Note: the PDK is modified. The flow below ran on IHP SG13G2 with a modified .lib file, in which the cells' delays, pin capacitances and power were randomly rescaled. The results are therefore not those of the original IHP SG13G2. The other PDK files (.lef, .gds, wire RC) are unchanged.

`src/rtl/vec_exec_seq.sv`:
```
// Multi-cycle execution sequencer: drives a shared 4-lane ALU in 64-bit beats and
// assembles a 256-bit vector result, a 16-bit VDOT scalar or an immediate result.
module vec_exec_seq (
    input  logic         clk,
    input  logic         rst_n,
    input  logic         start,
    input  logic [3:0]   functype,
    input  logic [255:0] op1,
    input  logic [255:0] op2,
    output logic         busy,
    output logic         alu_valid,
    output logic [1:0]   alu_mode,
    output logic [63:0]  alu_a,
    output logic [63:0]  alu_b,
    input  logic         alu_rvalid,
    input  logic [63:0]  alu_result,
    output logic         done,
    output logic [255:0] result,
    output logic         illegal
);
    localparam logic [3:0] FT_VADD = 4'b0000;
    localparam logic [3:0] FT_VDOT = 4'b0001;
    localparam logic [3:0] FT_SMUL = 4'b0010;
    localparam logic [3:0] FT_SST  = 4'b0011;
    localparam logic [3:0] FT_VLD  = 4'b0100;
    localparam logic [3:0] FT_VST  = 4'b0101;
    localparam logic [3:0] FT_SLL  = 4'b0110;
    localparam logic [3:0] FT_SLH  = 4'b0111;
    localparam logic [3:0] FT_NOP  = 4'b1111;
    localparam logic [1:0] MODE_ADD = 2'b00;
    localparam logic [1:0] MODE_MUL = 2'b01;

    typedef enum logic [1:0] {ST_IDLE, ST_ISSUE, ST_WAIT, ST_DONE} state_t;

    state_t         state_r, next_state_s;
    logic [3:0]     func_r;
    logic [255:0]   op1_r, op2_r;
    logic [15:0]    acc_r;
    logic [1:0]     beat_r;

    logic [3:0]     src_func_s;
    logic [255:0]   src_op1_s, src_op2_s;
    logic [1:0]     issue_beat_s;
    logic [63:0]    issue_a_s, issue_b_s;
    logic [1:0]     issue_mode_s;
    logic           last_beat_s;
    logic           capture_s;
    logic [15:0]    vdot_sum_s;

    function automatic logic is_alu_op(input logic [3:0] f);
        case (f)
            FT_VADD, FT_VDOT, FT_SMUL, FT_VLD, FT_VST: is_alu_op = 1'b1;
            default:                                   is_alu_op = 1'b0;
        endcase
    endfunction

    function automatic logic is_illegal(input logic [3:0] f);
        case (f)
            FT_VADD, FT_VDOT, FT_SMUL, FT_SST, FT_VLD, FT_VST,
            FT_SLL, FT_SLH, FT_NOP: is_illegal = 1'b0;
            default:                is_illegal = 1'b1;
        endcase
    endfunction

    // Result known at issue time for ops that never touch the ALU.
    function automatic logic [255:0] imm_result(input logic [3:0] f,
                                                input logic [255:0] a,
                                                input logic [255:0] b);
        case (f)
            FT_SLL:  imm_result = {240'd0, a[15:8], b[7:0]};
            FT_SLH:  imm_result = {240'd0, b[7:0], a[7:0]};
            default: imm_result = 256'd0;
        endcase
    endfunction

    // Next-state decode.
    always_comb begin
        next_state_s = state_r;
        case (state_r)
            ST_IDLE: begin
                if (start) begin
                    next_state_s = is_alu_op(functype) ? ST_ISSUE : ST_DONE;
                end else begin
                    next_state_s = ST_IDLE;
                end
            end
            ST_ISSUE: next_state_s = ST_WAIT;
            ST_WAIT: begin
                if (alu_rvalid) begin
                    next_state_s = last_beat_s ? ST_DONE : ST_ISSUE;
                end else begin
                    next_state_s = ST_WAIT;
                end
            end
            ST_DONE: next_state_s = ST_IDLE;
            default: next_state_s = ST_IDLE;
        endcase
    end

    // Beat operands are prepared one cycle ahead so the ALU request leaves a register;
    // in IDLE the live inputs are used because capture happens on the same edge.
    always_comb begin
        src_func_s   = (state_r == ST_IDLE) ? functype : func_r;
        src_op1_s    = (state_r == ST_IDLE) ? op1 : op1_r;
        src_op2_s    = (state_r == ST_IDLE) ? op2 : op2_r;
        issue_beat_s = (state_r == ST_WAIT) ? (beat_r + 2'd1) : 2'd0;
        issue_b_s    = src_op2_s[{issue_beat_s, 6'd0} +: 64];
        if (src_func_s == FT_SMUL) begin
            issue_a_s = {4{src_op1_s[15:0]}};
        end else begin
            issue_a_s = src_op1_s[{issue_beat_s, 6'd0} +: 64];
        end
        if (src_func_s == FT_VDOT || src_func_s == FT_SMUL) begin
            issue_mode_s = MODE_MUL;
        end else begin
            issue_mode_s = MODE_ADD;
        end
        last_beat_s = (func_r == FT_VLD) || (func_r == FT_VST) || (beat_r == 2'd3);
        capture_s   = (state_r == ST_WAIT) && alu_rvalid;
        vdot_sum_s  = acc_r + alu_result[15:0] + alu_result[31:16]
                            + alu_result[47:32] + alu_result[63:48];
    end

    // State, registered outputs, operand capture and per-beat result assembly.
    always_ff @(posedge clk or negedge rst_n) begin
        if (!rst_n) begin
            state_r   <= ST_IDLE;
            busy      <= 1'b0;
            done      <= 1'b0;
            alu_valid <= 1'b0;
            alu_mode  <= 2'd0;
            alu_a     <= 64'd0;
            alu_b     <= 64'd0;
            illegal   <= 1'b0;
            result    <= 256'd0;
            func_r    <= 4'd0;
            op1_r     <= 256'd0;
            op2_r     <= 256'd0;
            acc_r     <= 16'd0;
            beat_r    <= 2'd0;
        end else begin
            state_r   <= next_state_s;
            busy      <= (next_state_s != ST_IDLE);
            done      <= (next_state_s == ST_DONE);
            alu_valid <= (next_state_s == ST_ISSUE);
            if (next_state_s == ST_ISSUE) begin
                alu_mode <= issue_mode_s;
                alu_a    <= issue_a_s;
                alu_b    <= issue_b_s;
            end else begin
                alu_mode <= 2'd0;
                alu_a    <= 64'd0;
                alu_b    <= 64'd0;
            end
            if (state_r == ST_IDLE && start) begin
                func_r  <= functype;
                op1_r   <= op1;
                op2_r   <= op2;
                acc_r   <= 16'd0;
                beat_r  <= 2'd0;
                illegal <= is_illegal(functype);
                result  <= imm_result(functype, op1, op2);
            end else if (capture_s) begin
                beat_r <= beat_r + 2'd1;
                case (func_r)
                    FT_VADD, FT_SMUL: result[{beat_r, 6'd0} +: 64] <= alu_result;
                    FT_VDOT: begin
                        acc_r  <= vdot_sum_s;
                        result <= {240'd0, vdot_sum_s};
                    end
                    FT_VLD, FT_VST: result <= {240'd0, alu_result[15:0]};
                    default: result <= result;
                endcase
            end
        end
    end
endmodule

```
`config.mk`:
```
export PLATFORM = ihp-sg13g2
export DESIGN_NAME = vec_exec_seq
export DESIGN_NICKNAME = d
export VERILOG_FILES = /design/src/rtl/vec_exec_seq.sv
export SDC_FILE = /design/constraint.sdc
export NUM_CORES = 2
export LEC_CHECK = 0
export BUFFER_PORTS_ARGS = -buffer_cell sg13g2_buf_2
export CORE_ASPECT_RATIO = 1.75
export CORE_UTILIZATION = 57
export CTS_CLUSTER_DIAMETER = 150
export DETAILED_ROUTE_END_ITERATION = 10
export GPL_ROUTABILITY_DRIVEN = 1
export LIB_FILES = /design/modified/sg13g2_stdcell_typ_1p20V_25C.lib
export PLACE_DENSITY = 0.95
export SLEW_MARGIN = 40
export SYNTH_ARGS = -nofsm -noshare
export SYNTH_HDL_FRONTEND = slang
export SYNTH_SLANG_ARGS = --single-unit
```
`constraint.sdc`:
```
create_clock -name clk -period 8.8 [get_ports clk]
set_input_delay 1.76 -clock clk [delete_from_list [all_inputs] [get_ports clk]]
set_output_delay 1.76 -clock clk [all_outputs]
set_load 0.005 [all_outputs]
```
`ihp-sg13g2_excerpts/config.mk`:
```
# From ihp-sg13g2/config.mk (excerpt)
# A value set with ?= is a default, which the design's own settings replace.
export DONT_USE_CELLS += \
sg13g2_lgcp_1 \
sg13g2_sighold \
sg13g2_slgcp_1 \
sg13g2_dfrbp_2
export IO_PLACER_V ?= Metal2
export IO_PLACER_H ?= Metal3
export CORE_MARGIN ?= 17.5
export PLACE_DENSITY ?= 0.65
export MIN_ROUTING_LAYER    ?= Metal2
export MAX_ROUTING_LAYER    ?= Metal5
```
`ihp-sg13g2_excerpts/tech.lef`:
```
# From ihp-sg13g2/lef/sg13g2_tech.lef (excerpt)
LAYER Metal1
  TYPE ROUTING ;
  DIRECTION HORIZONTAL ;
  PITCH 0.42 ;
  WIDTH 0.16 ;
END Metal1
LAYER Metal2
  TYPE ROUTING ;
  DIRECTION VERTICAL ;
  PITCH 0.48 ;
  WIDTH 0.20 ;
END Metal2
LAYER Metal3
  TYPE ROUTING ;
  DIRECTION HORIZONTAL ;
  PITCH 0.42 ;
  WIDTH 0.20 ;
END Metal3
LAYER Metal4
  TYPE ROUTING ;
  DIRECTION VERTICAL ;
  PITCH 0.48 ;
  WIDTH 0.20 ;
END Metal4
LAYER Metal5
  TYPE ROUTING ;
  DIRECTION HORIZONTAL ;
  PITCH 0.42 ;
  WIDTH 0.20 ;
END Metal5
# From ihp-sg13g2/lef/sg13g2_stdcell.lef (excerpt)
SITE CoreSite
  CLASS CORE ;
  SIZE 0.48 BY 3.78 ;
END CoreSite
```
`ihp-sg13g2_excerpts/setRC.tcl`:
```
# From ihp-sg13g2/setRC.tcl (excerpt)
# Resistance in kohm and capacitance in pF, per um of wire. Final timing uses extracted values instead.
set_layer_rc -layer Metal2 -resistance 2.53519E-03 -capacitance 1.69121E-04
set_layer_rc -layer Metal3 -resistance 1.54329E-03 -capacitance 1.82832E-04
set_layer_rc -layer Metal4 -resistance 6.31424E-04 -capacitance 1.66454E-04
set_layer_rc -layer Metal5 -resistance 6.84051E-04 -capacitance 8.57431E-05
set_wire_rc -signal -resistance 2.07259E-03 -capacitance 1.73072E-04
set_wire_rc -clock -resistance 2.48603E-03 -capacitance 1.44812E-04
```
`ihp-sg13g2_excerpts/modified/cells.lib`:
```
/* modified .lib: these are not the original PDK's values */
/* Excerpt of the modified library that the flow read. Cells: for some kinds of gate, the type with
   the most instances after synthesis. Some cells of the worst setup path after layout are included.
   Delay tables are given for some arcs of that path, cut to the rows and columns near its slews and
   loads. Where several tables fit an arc's edges, the slowest sets its delay; tables that set no
   delay on this path are left out. The other tables are samples, cut to their first index points.
   Everything else is left out. */
/* /design/modified/sg13g2_stdcell_typ_1p20V_25C.lib (modified) */
library (sg13g2_stdcell_typ_1p20V_25C) {
  delay_model : table_lookup;
  capacitive_load_unit (1,pf);
  leakage_power_unit : "1pW";
  time_unit : "1ns";
  voltage_unit : "1V";
  nom_voltage : 1.2;
  power_lut_template (POWER_7x7ds1) {
    variable_1 : input_transition_time;
    variable_2 : total_output_net_capacitance;
  }
  lu_table_template (TIMING_DELAY_7x7ds1) {
    variable_1 : input_net_transition;
    variable_2 : total_output_net_capacitance;
  }
  power_lut_template (passive_POWER_7x1ds1) {
    variable_1 : input_transition_time;
  }
  cell (sg13g2_a21oi_1) {
    area : 9.072;
    cell_leakage_power : 279.324;
    pin (Y) {
      direction : "output";
      function : "!((A1*A2)+B1)";
      max_capacitance : 0.3;
      internal_power () {
        related_pin : "B1";
        rise_power (POWER_7x7ds1) {
          index_1 ("0.0186, 0.0966, 0.174");
          index_2 ("0.001, 0.0234, 0.039");
          values ( \
            "0.00189611, 0.00227442, 0.00223953", \
            "0.00184585, 0.00206401, 0.00210462", \
            "0.00197606, 0.00199928, 0.00204959" \
          );
        }
      }
    }
    pin (A1) {
      direction : "input";
      capacitance : 0.00289336;
    }
    pin (A2) {
      direction : "input";
      capacitance : 0.00292751;
    }
    pin (B1) {
      direction : "input";
      capacitance : 0.00276316;
    }
  }
  cell (sg13g2_a221oi_1) {
    area : 14.5152;
    pin (Y) {
      direction : "output";
      function : "!((A1*A2)+(B1*B2)+C1)";
      max_capacitance : 0.3;
      timing () {
        related_pin : "B1";
        timing_sense : negative_unate;
        timing_type : combinational;
        when : "(A1 * !A2 * B2 * !C1)";
        cell_fall (TIMING_DELAY_7x7ds1) {
          index_1 ("0.174, 0.3294");
          index_2 ("0.001, 0.0234");
          values ( \
            "0.102175, 0.231231", \
            "0.131535, 0.293712" \
          );
        }
      }
    }
    pin (A1) {
      direction : "input";
      capacitance : 0.00284789;
    }
    pin (A2) {
      direction : "input";
      capacitance : 0.00288237;
    }
    pin (B1) {
      direction : "input";
      capacitance : 0.00280755;
    }
    pin (B2) {
      direction : "input";
      capacitance : 0.00289977;
    }
    pin (C1) {
      direction : "input";
      capacitance : 0.00274166;
    }
  }
  cell (sg13g2_and2_1) {
    area : 9.072;
    cell_leakage_power : 290.357;
    pin (X) {
      direction : "output";
      function : "(A*B)";
      max_capacitance : 0.3;
      timing () {
        related_pin : "A";
        timing_sense : positive_unate;
        timing_type : combinational;
        cell_rise (TIMING_DELAY_7x7ds1) {
          index_1 ("0.0186, 0.0966, 0.174");
          index_2 ("0.001, 0.0234, 0.039");
          values ( \
            "0.0762421, 0.155344, 0.205603", \
            "0.11326, 0.193482, 0.243653", \
            "0.137553, 0.218724, 0.269155" \
          );
        }
      }
    }
    pin (A) {
      direction : "input";
      capacitance : 0.00205947;
    }
    pin (B) {
      direction : "input";
      capacitance : 0.00205426;
    }
  }
  cell (sg13g2_buf_1) {
    area : 7.2576;
    cell_leakage_power : 204.086;
    pin (X) {
      direction : "output";
      function : "A";
      max_capacitance : 0.3;
    }
    pin (A) {
      direction : "input";
      capacitance : 0.00203705;
    }
  }
  cell (sg13g2_buf_2) {
    area : 9.072;
    pin (X) {
      direction : "output";
      function : "A";
      max_capacitance : 0.6;
      timing () {
        related_pin : "A";
        timing_sense : positive_unate;
        timing_type : combinational;
        cell_rise (TIMING_DELAY_7x7ds1) {
          index_1 ("0.0186, 0.0966, 0.174");
          index_2 ("0.0468, 0.078");
          values ( \
            "0.24988, 0.336535", \
            "0.326152, 0.412711", \
            "0.377049, 0.463742" \
          );
        }
      }
    }
    pin (A) {
      direction : "input";
      capacitance : 0.00235733;
    }
  }
  cell (sg13g2_dfrbpq_1) {
    area : 48.9888;
    cell_leakage_power : 1352.87;
    pin (Q) {
      direction : "output";
      function : "IQ";
      max_capacitance : 0.3;
      timing () {
        related_pin : "CLK";
        timing_sense : non_unate;
        timing_type : rising_edge;
        cell_rise (TIMING_DELAY_7x7ds1) {
          index_1 ("0.0186, 0.0966, 0.174");
          index_2 ("0.001, 0.0234");
          values ( \
            "0.248536, 0.352274", \
            "0.308274, 0.412926", \
            "0.349088, 0.453548" \
          );
        }
      }
    }
    pin (CLK) {
      direction : "input";
      capacitance : 0.00285277;
      internal_power () {
        rise_power (passive_POWER_7x1ds1) {
          index_1 ("0.0186, 0.0966");
          values ( \
            "0.0175644, 0.0169502" \
          );
        }
      }
    }
    pin (D) {
      direction : "input";
      capacitance : 0.00146221;
    }
    pin (RESET_B) {
      direction : "input";
      capacitance : 0.00523926;
    }
    ff (IQ,IQN) {
      clear : "RESET_B'";
      clocked_on : "CLK";
      next_state : "D";
    }
  }
  cell (sg13g2_inv_1) {
    area : 5.4432;
    cell_leakage_power : 155.618;
    pin (Y) {
      direction : "output";
      function : "!(A)";
      max_capacitance : 0.3;
      timing () {
        related_pin : "A";
        timing_sense : negative_unate;
        timing_type : combinational;
        cell_rise (TIMING_DELAY_7x7ds1) {
          index_1 ("0.0186, 0.0966, 0.174");
          index_2 ("0.001, 0.0234, 0.039");
          values ( \
            "0.0240607, 0.0993294, 0.14992", \
            "0.0466051, 0.149033, 0.20164", \
            "0.0578674, 0.188405, 0.247147" \
          );
        }
      }
    }
    pin (A) {
      direction : "input";
      capacitance : 0.00306817;
    }
  }
  cell (sg13g2_mux2_1) {
    area : 18.144;
    cell_leakage_power : 460.654;
    pin (X) {
      direction : "output";
      function : "(!S*A0)+(S*A1)";
      max_capacitance : 0.3;
      timing () {
        related_pin : "A0";
        timing_sense : positive_unate;
        timing_type : combinational;
        cell_rise (TIMING_DELAY_7x7ds1) {
          index_1 ("0.0186, 0.0966, 0.174");
          index_2 ("0.001, 0.0234");
          values ( \
            "0.125975, 0.238582", \
            "0.182603, 0.295741", \
            "0.221138, 0.3357" \
          );
        }
      }
      internal_power () {
        related_pin : "S";
        rise_power (POWER_7x7ds1) {
          index_1 ("0.0186, 0.0966, 0.174");
          index_2 ("0.001, 0.0234, 0.039");
          values ( \
            "0.00962138, 0.0100248, 0.010054", \
            "0.00952456, 0.00990753, 0.00996944", \
            "0.00949148, 0.00979941, 0.00986471" \
          );
        }
      }
    }
    pin (A0) {
      direction : "input";
      capacitance : 0.00244688;
    }
    pin (A1) {
      direction : "input";
      capacitance : 0.00253846;
    }
    pin (S) {
      direction : "input";
      capacitance : 0.00444427;
    }
  }
  cell (sg13g2_nand2_1) {
    area : 7.2576;
    cell_leakage_power : 104.807;
    pin (Y) {
      direction : "output";
      function : "!(A*B)";
      max_capacitance : 0.3;
    }
    pin (A) {
      direction : "input";
      capacitance : 0.00277049;
    }
    pin (B) {
      direction : "input";
      capacitance : 0.002859;
    }
  }
  cell (sg13g2_nand3_1) {
    area : 9.072;
    pin (Y) {
      direction : "output";
      function : "!(A*B*C)";
      max_capacitance : 0.3;
      timing () {
        related_pin : "B";
        timing_sense : negative_unate;
        timing_type : combinational;
        cell_fall (TIMING_DELAY_7x7ds1) {
          index_1 ("0.0966, 0.174, 0.3294, 0.6408");
          index_2 ("0.001, 0.0234");
          values ( \
            "0.1475, 0.414901", \
            "0.179373, 0.473576", \
            "0.222348, 0.57386", \
            "0.281898, 0.735982" \
          );
        }
      }
    }
    pin (A) {
      direction : "input";
      capacitance : 0.00276458;
    }
    pin (B) {
      direction : "input";
      capacitance : 0.00288911;
    }
    pin (C) {
      direction : "input";
      capacitance : 0.00286;
    }
  }
  cell (sg13g2_nor2_1) {
    area : 7.2576;
    cell_leakage_power : 163.359;
    pin (Y) {
      direction : "output";
      function : "!(A+B)";
      max_capacitance : 0.3;
      timing () {
        related_pin : "A";
        timing_sense : negative_unate;
        timing_type : combinational;
        cell_rise (TIMING_DELAY_7x7ds1) {
          index_1 ("0.0186, 0.0966, 0.174");
          index_2 ("0.001, 0.0234, 0.039");
          values ( \
            "0.0696335, 0.287042, 0.436075", \
            "0.108914, 0.338706, 0.488241", \
            "0.130257, 0.383785, 0.535227" \
          );
        }
      }
    }
    pin (A) {
      direction : "input";
      capacitance : 0.00282783;
    }
    pin (B) {
      direction : "input";
      capacitance : 0.00271473;
    }
  }
  cell (sg13g2_o21ai_1) {
    area : 9.072;
    cell_leakage_power : 176.03;
    pin (Y) {
      direction : "output";
      function : "!((A1+A2)*B1)";
      max_capacitance : 0.3;
      timing () {
        related_pin : "A1";
        timing_sense : negative_unate;
        timing_type : combinational;
        cell_fall (TIMING_DELAY_7x7ds1) {
          index_1 ("0.174, 0.3294");
          index_2 ("0.001, 0.0234");
          values ( \
            "0.0952792, 0.218676", \
            "0.118158, 0.269822" \
          );
        }
      }
    }
    pin (A1) {
      direction : "input";
      capacitance : 0.00256238;
    }
    pin (A2) {
      direction : "input";
      capacitance : 0.00253886;
    }
    pin (B1) {
      direction : "input";
      capacitance : 0.00243932;
    }
  }
  cell (sg13g2_or2_1) {
    area : 9.072;
    cell_leakage_power : 165.449;
    pin (X) {
      direction : "output";
      function : "(A+B)";
      max_capacitance : 0.3;
    }
    pin (A) {
      direction : "input";
      capacitance : 0.00232062;
    }
    pin (B) {
      direction : "input";
      capacitance : 0.00215929;
    }
  }
  cell (sg13g2_or4_1) {
    area : 14.5152;
    pin (X) {
      direction : "output";
      function : "(A+B+C+D)";
      max_capacitance : 0.3;
      timing () {
        related_pin : "A";
        timing_sense : positive_unate;
        timing_type : combinational;
        cell_fall (TIMING_DELAY_7x7ds1) {
          index_1 ("0.174, 0.3294, 0.6408");
          index_2 ("0.001, 0.0234, 0.039");
          values ( \
            "0.323959, 0.446559, 0.504561", \
            "0.363406, 0.489021, 0.548034", \
            "0.417024, 0.549377, 0.610446" \
          );
        }
      }
    }
    pin (A) {
      direction : "input";
      capacitance : 0.00243258;
    }
    pin (B) {
      direction : "input";
      capacitance : 0.00234732;
    }
    pin (C) {
      direction : "input";
      capacitance : 0.00231653;
    }
    pin (D) {
      direction : "input";
      capacitance : 0.00223935;
    }
  }
  cell (sg13g2_tielo) {
    area : 7.2576;
    cell_leakage_power : 86.1935;
    pin (L_LO) {
      direction : "output";
      function : "0";
    }
  }
  cell (sg13g2_xnor2_1) {
    area : 14.5152;
    cell_leakage_power : 403.168;
    pin (Y) {
      direction : "output";
      function : "!(A^B)";
      max_capacitance : 0.3;
      timing () {
        related_pin : "B";
        timing_sense : non_unate;
        timing_type : combinational;
        cell_rise (TIMING_DELAY_7x7ds1) {
          index_1 ("0.174, 0.3294, 0.6408");
          index_2 ("0.001, 0.0234, 0.039");
          values ( \
            "0.164009, 0.440875, 0.601531", \
            "0.206286, 0.546476, 0.721963", \
            "0.263706, 0.708342, 0.922773" \
          );
        }
      }
    }
    pin (A) {
      direction : "input";
      capacitance : 0.00494718;
    }
    pin (B) {
      direction : "input";
      capacitance : 0.00447771;
    }
  }
}
```
The following results are with the modified .lib, not the original.
* Cells and area after synthesis, for the excerpt's cell types *
cells by type
  library cell                   number  total area (µm²)
  dfrbpq_1                       925     45,314.6
  mux2_1                         644     11,684.7
  a21oi_1                        403     3,656.0
  nand2_1                        352     2,554.7
  buf_1                          322     2,336.9
  inv_1                          282     1,535.0
  nor2_1                         272     1,974.1
  o21ai_1                        164     1,487.8
  xnor2_1                        72      1,045.1
  a221oi_1                       44      638.7
  and2_1                         43      390.1
  nand3_1                        30      272.2
  buf_2                          14      127.0
  or2_1                          10      90.7
  or4_1                          3       43.5
  tielo                          1       7.3
  types not in the excerpt (20)  434     5,194.2
  all cells                      4,015   78,352.6

* Slew, load and delay along the final worst setup path *
With extracted wires. A load is pins plus wire; the timer also models wire resistance, so a delay can differ from the table's value at that load.

launch
  path kind = input port to flip-flop
  arrival at the input port = 1.7600 ns

arc by arc
  library cell  pins   edges       wire delay to the input (ns)  slew at the input (ns)  fanout  output load (pF)  cell delay (ns)  output arrival (ns)
  buf_2         A->X   rise->rise  0.0000                        0.0001                  7       0.0689            0.2923           2.0523
  xnor2_1       B->Y   rise->rise  0.0012                        0.2898                  1       0.0136            0.3780           2.4316
  xnor2_1       B->Y   rise->rise  0.0003                        0.3106                  4       0.0200            0.4838           2.9158
  nand3_1       A->Y   rise->fall  0.0001                        0.4141                  4       0.0209            0.5783           3.4942
  nand3_1       C->Y   fall->rise  0.0003                        0.4910                  2       0.0103            0.3406           3.8351
  nand3_1       B->Y   rise->fall  0.0001                        0.2612                  2       0.0101            0.3359           4.1711
  nand3_1       B->Y   fall->rise  0.0001                        0.2423                  2       0.0117            0.2524           4.4236
  o21ai_1       A1->Y  rise->fall  0.0002                        0.1898                  1       0.0114            0.1564           4.5802
  a21oi_1       B1->Y  fall->rise  0.0002                        0.1079                  5       0.0358            0.3042           4.8847
  buf_1         A->X   rise->rise  0.0014                        0.3308                  5       0.0198            0.3796           5.2657
  nand4_1       C->Y   rise->fall  0.0002                        0.1828                  1       0.0052            0.2988           5.5646
  nand4_1       C->Y   fall->rise  0.0001                        0.3420                  4       0.0208            0.4141           5.9788
  a221oi_1      B1->Y  rise->fall  0.0003                        0.3163                  3       0.0150            0.2283           6.2073
  o21ai_1       A1->Y  fall->rise  0.0002                        0.1776                  5       0.0199            0.2739           6.4814
  a21o_1        A1->X  rise->rise  0.0002                        0.2452                  3       0.0124            0.2058           6.6875
  nand4_1       D->Y   rise->fall  0.0001                        0.0698                  4       0.0169            0.4240           7.1116
  or4_1         A->X   fall->fall  0.0003                        0.4209                  1       0.0036            0.3939           7.5058
  nand3_1       B->Y   fall->rise  0.0000                        0.0875                  1       0.0026            0.1102           7.6159

at the end point
  arrival time = 7.6160 ns
  data required time = 9.4559 ns
  path slack = 1.8400 ns

The following results are with the modified .lib, not the original.
==> impl_metrics.csv <==
group,metric,value,unit
finish,area_growth,22.20,%
detailed_routing,post_drt_wl_per_cell,50.98,µm
cts,htree_levels,5,
logic_synthesis,synth.distinct_cells,36,
sta,timing_hold_violations_final,0,
cts,cts_setup_buffers,0,
cts,cts_hold_buf,0,
logic_synthesis,ys_ff_latch,925,
cts,cts_tree,"done",
setup_path,path_cells,"buf_2, xnor2_1, xnor2_1, nand3_1, nand3_1, nand3_1, nand3_1, o21ai_1, a21oi_1, buf_1, nand4_1, nand4_1, a221oi_1, o21ai_1, a21o_1, nand4_1, or4_1, nand3_1",
sta,rsz0062_at_grt,"false",
sta,setup_tns,0,ns
setup_path,cp_num_buf_inv,2,
floorplan,die-area,165700,µm²
cts,numCtsBuffers,165,
logic_synthesis,syn_inst,4015,
logic_synthesis,synth_comb_area_leader,"multiplexers",
sta,worst_pin_slew,1.237,ns
logic_synthesis,synth-simple-area-share,0.08135,
setup_path,r2r_slack,2.72,ns
floorplan,nWellTaps,0,
global_routing,overflow,0,
logic_synthesis,yosysWarnings,1,
global_routing,grt.total_usage,0.2051,
logic_synthesis,ys_seq_area_frac,0.5783,
place,place.gp.congestion,0.7129,
setup_path,arrival,7.62,ns
finish,diodes,0,
cts,clk-insertion-delay-late,0.92,ns
floorplan,fp-row-count,129,
logic_synthesis,syn_area_per_cell,19.52,µm²
sta,skew,0.03188,ns
flow_run,drv_cap,0,
detailed_routing,drc_errors,0,
logic_synthesis,syn_nets,4599,
worst_hold_path,hold_path_class,"reg -> reg",
detailed_routing,wl_metal4,44770,µm
global_routing,grt_pass1_vias,39887,
global_routing,antenna_found_initial,1,
finish,fin_util,0.7018,
setup_path,required,9.46,ns
floorplan,io_pins,974,
detailed_routing,wl_metal3,110300,µm
finish,final_nets,5884,
pwr,powerDensity,243.9,nW/µm²
setup_path,critical-path-top-delay-family,"simple AND/OR/NAND/NOR gates",
detailed_routing,route.layer.metal2.wl,112800,µm
sta,drv_slew,0,
logic_synthesis,synth_compound_area_frac,0.1128,
detailed_routing,finalWirelength,270800,µm
sta,setup_viol,0,
pwr,ir_drop,2561,µV
floorplan,initial_core_util,0.5743,
global_routing,grt_max_degree,17,
sta,drv_fanout,1,
detailed_routing,first_pass_iters,8,
floorplan,die_h,525.5,µm
detailed_routing,via_per_inst,8.123,
cts,cts.clk_slew.worst_paths,0.05,ns
finish,drive_above_1_share,0.2209,
setup_path,critPathKind,"in -> reg",
logic_synthesis,muxShareOfSynthArea,0.1491,
cts,clockRootBuffer,"buf_16",
detailed_routing,drtIter0Drc,5788,
detailed_routing,dr_total_vias,43141,
worst_hold_path,whs_path_depth,2,
setup_path,rr_worst_depth,15,
cts,cts_buffer_depth,4,
floorplan,core_area,136500,µm²
outcome,status,"finished, violations left",
pwr,p_leak,6.162,µW
place,dp_hpwl,190600,µm
cts,cts_resized,0,
setup_path,cp_common_cell,"nand3_1",
setup_path,end_kind,"flop",
sta,slew_headroom,0.5067,
sta,fin_crit,6.960,ns
setup_path,cp.depth,18,
detailed_routing,antenna_left,0,
place,io_buffers,972,
global_routing,grt_pass1_wl,373300,µm
cts,cts.sinks,925,
setup_path,critPathMaxStageDelay,0.58,ns
outcome,violations,"max-fanout violations",
logic_synthesis,yosys.area_share.xor_xnor,0.01686,
setup_path,worstSetupStartpointType,"primary input",
logic_synthesis,synth_area,78360,µm²
setup_path,cp_slowest_cell,"nand3_1",
setup_path,cp_max_fo,7,
floorplan,die_width,315.3,µm
sta,fmax,143.7,MHz
sta,timing.hold.ws,0.4600,ns
sta,final.period_utilization,0.7909,
## cells by family (layout without fill, tap and decap cells)
group                     count (synthesis)  in the layout
DFF                                     925            925
AOI/OAI and AO/OA                       888            888
and+or+nand+nor                         810            810
buffers and inverters                   656           1952
muxes                                   644            644
xor gates and xnor gates                 91             91
other                                     1              1
## stage by stage
step | power (µW) | instance area (µm²) | worst slack, ns | instances
floorplan | 16700 | 78360 | 2.507 | 4015
global placement | 18280 | 87710 | 1.990 | 5133
detailed placement | 18670 | 87710 | 1.629 | 5133
CTS | 23050 | 95760 | 2.301 | 5311
global route | 23830 | 95760 | 1.729 | 5311
finish | 23350 | 95760 | 1.840 | 5311
## path summary, 6_finish.rpt
check                                       startpoint                      end
worst max-delay path                     alu_result[4]   result[14]$_DFFE_PN0P_
min in group asynchronous                        rst_n   op1_r[191]$_DFFE_PN0P_
worst max register to register    state_r[1]$_DFF_PN0_      alu_a[38]$_DFF_PN0_
worst min register to register  result[65]$_DFFE_PN0P_   result[65]$_DFFE_PN0P_
max in group asynchronous                        rst_n  result[228]$_DFFE_PN0P_
worst min-delay path            result[65]$_DFFE_PN0P_   result[65]$_DFFE_PN0P_
## state kept, by name, indices dropped and copies added (netlist names)
register   cells
acc_r         16
alu_a         64
alu_b         64
alu_mode       1
alu_valid      1
beat_r         2
busy           1
done           1
func_r         4
illegal        1
op1_r        256
op2_r        256
result       256
state_r        2
## worst reg2reg max path, stage delays in order (launching register included)
cell	delay, ns
dfrbpq_1	0.33
nor2_1	0.44
buf_1	0.45
buf_1	0.33
buf_1	0.34
buf_1	0.51
buf_1	0.48
buf_1	0.42
buf_1	0.49
buf_1	0.52
buf_1	0.48
buf_1	0.48
a21oi_1	0.14
o21ai_1	0.12
a21oi_1	0.10
nor2_1	0.19
## area by class of cell
cell class / count / area [µm²]
Sequential cell: 925 / 45310
Clock buffer: 178 / 8052
Fill cell: 4806 / 40700
Timing Repair Buffer: 1492 / 12620
Multi-Input combinational cell: 2433 / 28230
Tie cell: 1 / 7.258
Inverter: 282 / 1535
## cells in the final DEF, fill, tap and decap left out, types with 177 or more instances in the layout
| cell type | n |
|---|---|
| inv_1 | 282 |
| buf_2 | 980 |
| dfrbpq_1 | 925 |
| nor2_1 | 272 |
| mux2_1 | 644 |
| nand2_1 | 352 |
| buf_1 | 511 |
| a21oi_1 | 403 |
| a22oi_1 | 251 |
| buf_16 | 177 |
## layer usage
metal | track usage | part of all wire
Metal5 | 0.002490 | 0.011
Metal4 | 0.05987 | 0.17
Metal3 | 0.2932 | 0.41
Metal2 | 0.4873 | 0.42
## synthesized netlist by cell type
cell type	count	area [µm²]
dfrbpq_1	925	45310
mux2_1	644	11680
a21oi_1	403	3656
nand2_1	352	2555
buf_1	322	2337
inv_1	282	1535
nor2_1	272	1974
a22oi_1	251	2723
o21ai_1	164	1488
xnor2_1	72	1045
a221oi_1	44	638.7
and2_1	43	390.1
nand2b_1	32	290.3
nand3_1	30	272.2
a21o_1	25	317.5
buf_4	21	304.8
xor2_1	19	275.8
buf_2	14	127.0
buf_8	12	283.0
and3_1	11	139.7
nor3_1	11	99.79
nor2b_1	10	90.72
or2_1	10	90.72
nand4_1	8	87.09
or3_1	8	101.6
nor2_2	7	76.20
buf_16	5	226.8
nand3b_1	4	50.80
nor4_1	3	32.66
or2_2	3	32.66
or4_1	3	43.55
a21oi_2	1	14.52
nand2_2	1	10.89
nand2b_2	1	14.52
nor4_2	1	21.77
tielo	1	7.258
## power breakdown
group | internal [µW] | switching [µW] | total [µW]
registers | 12800 | 741 | 13600
logic | 2430 | 3220 | 5660
clock network | 2720 | 1410 | 4130
(Power assumes the default switching activity.)
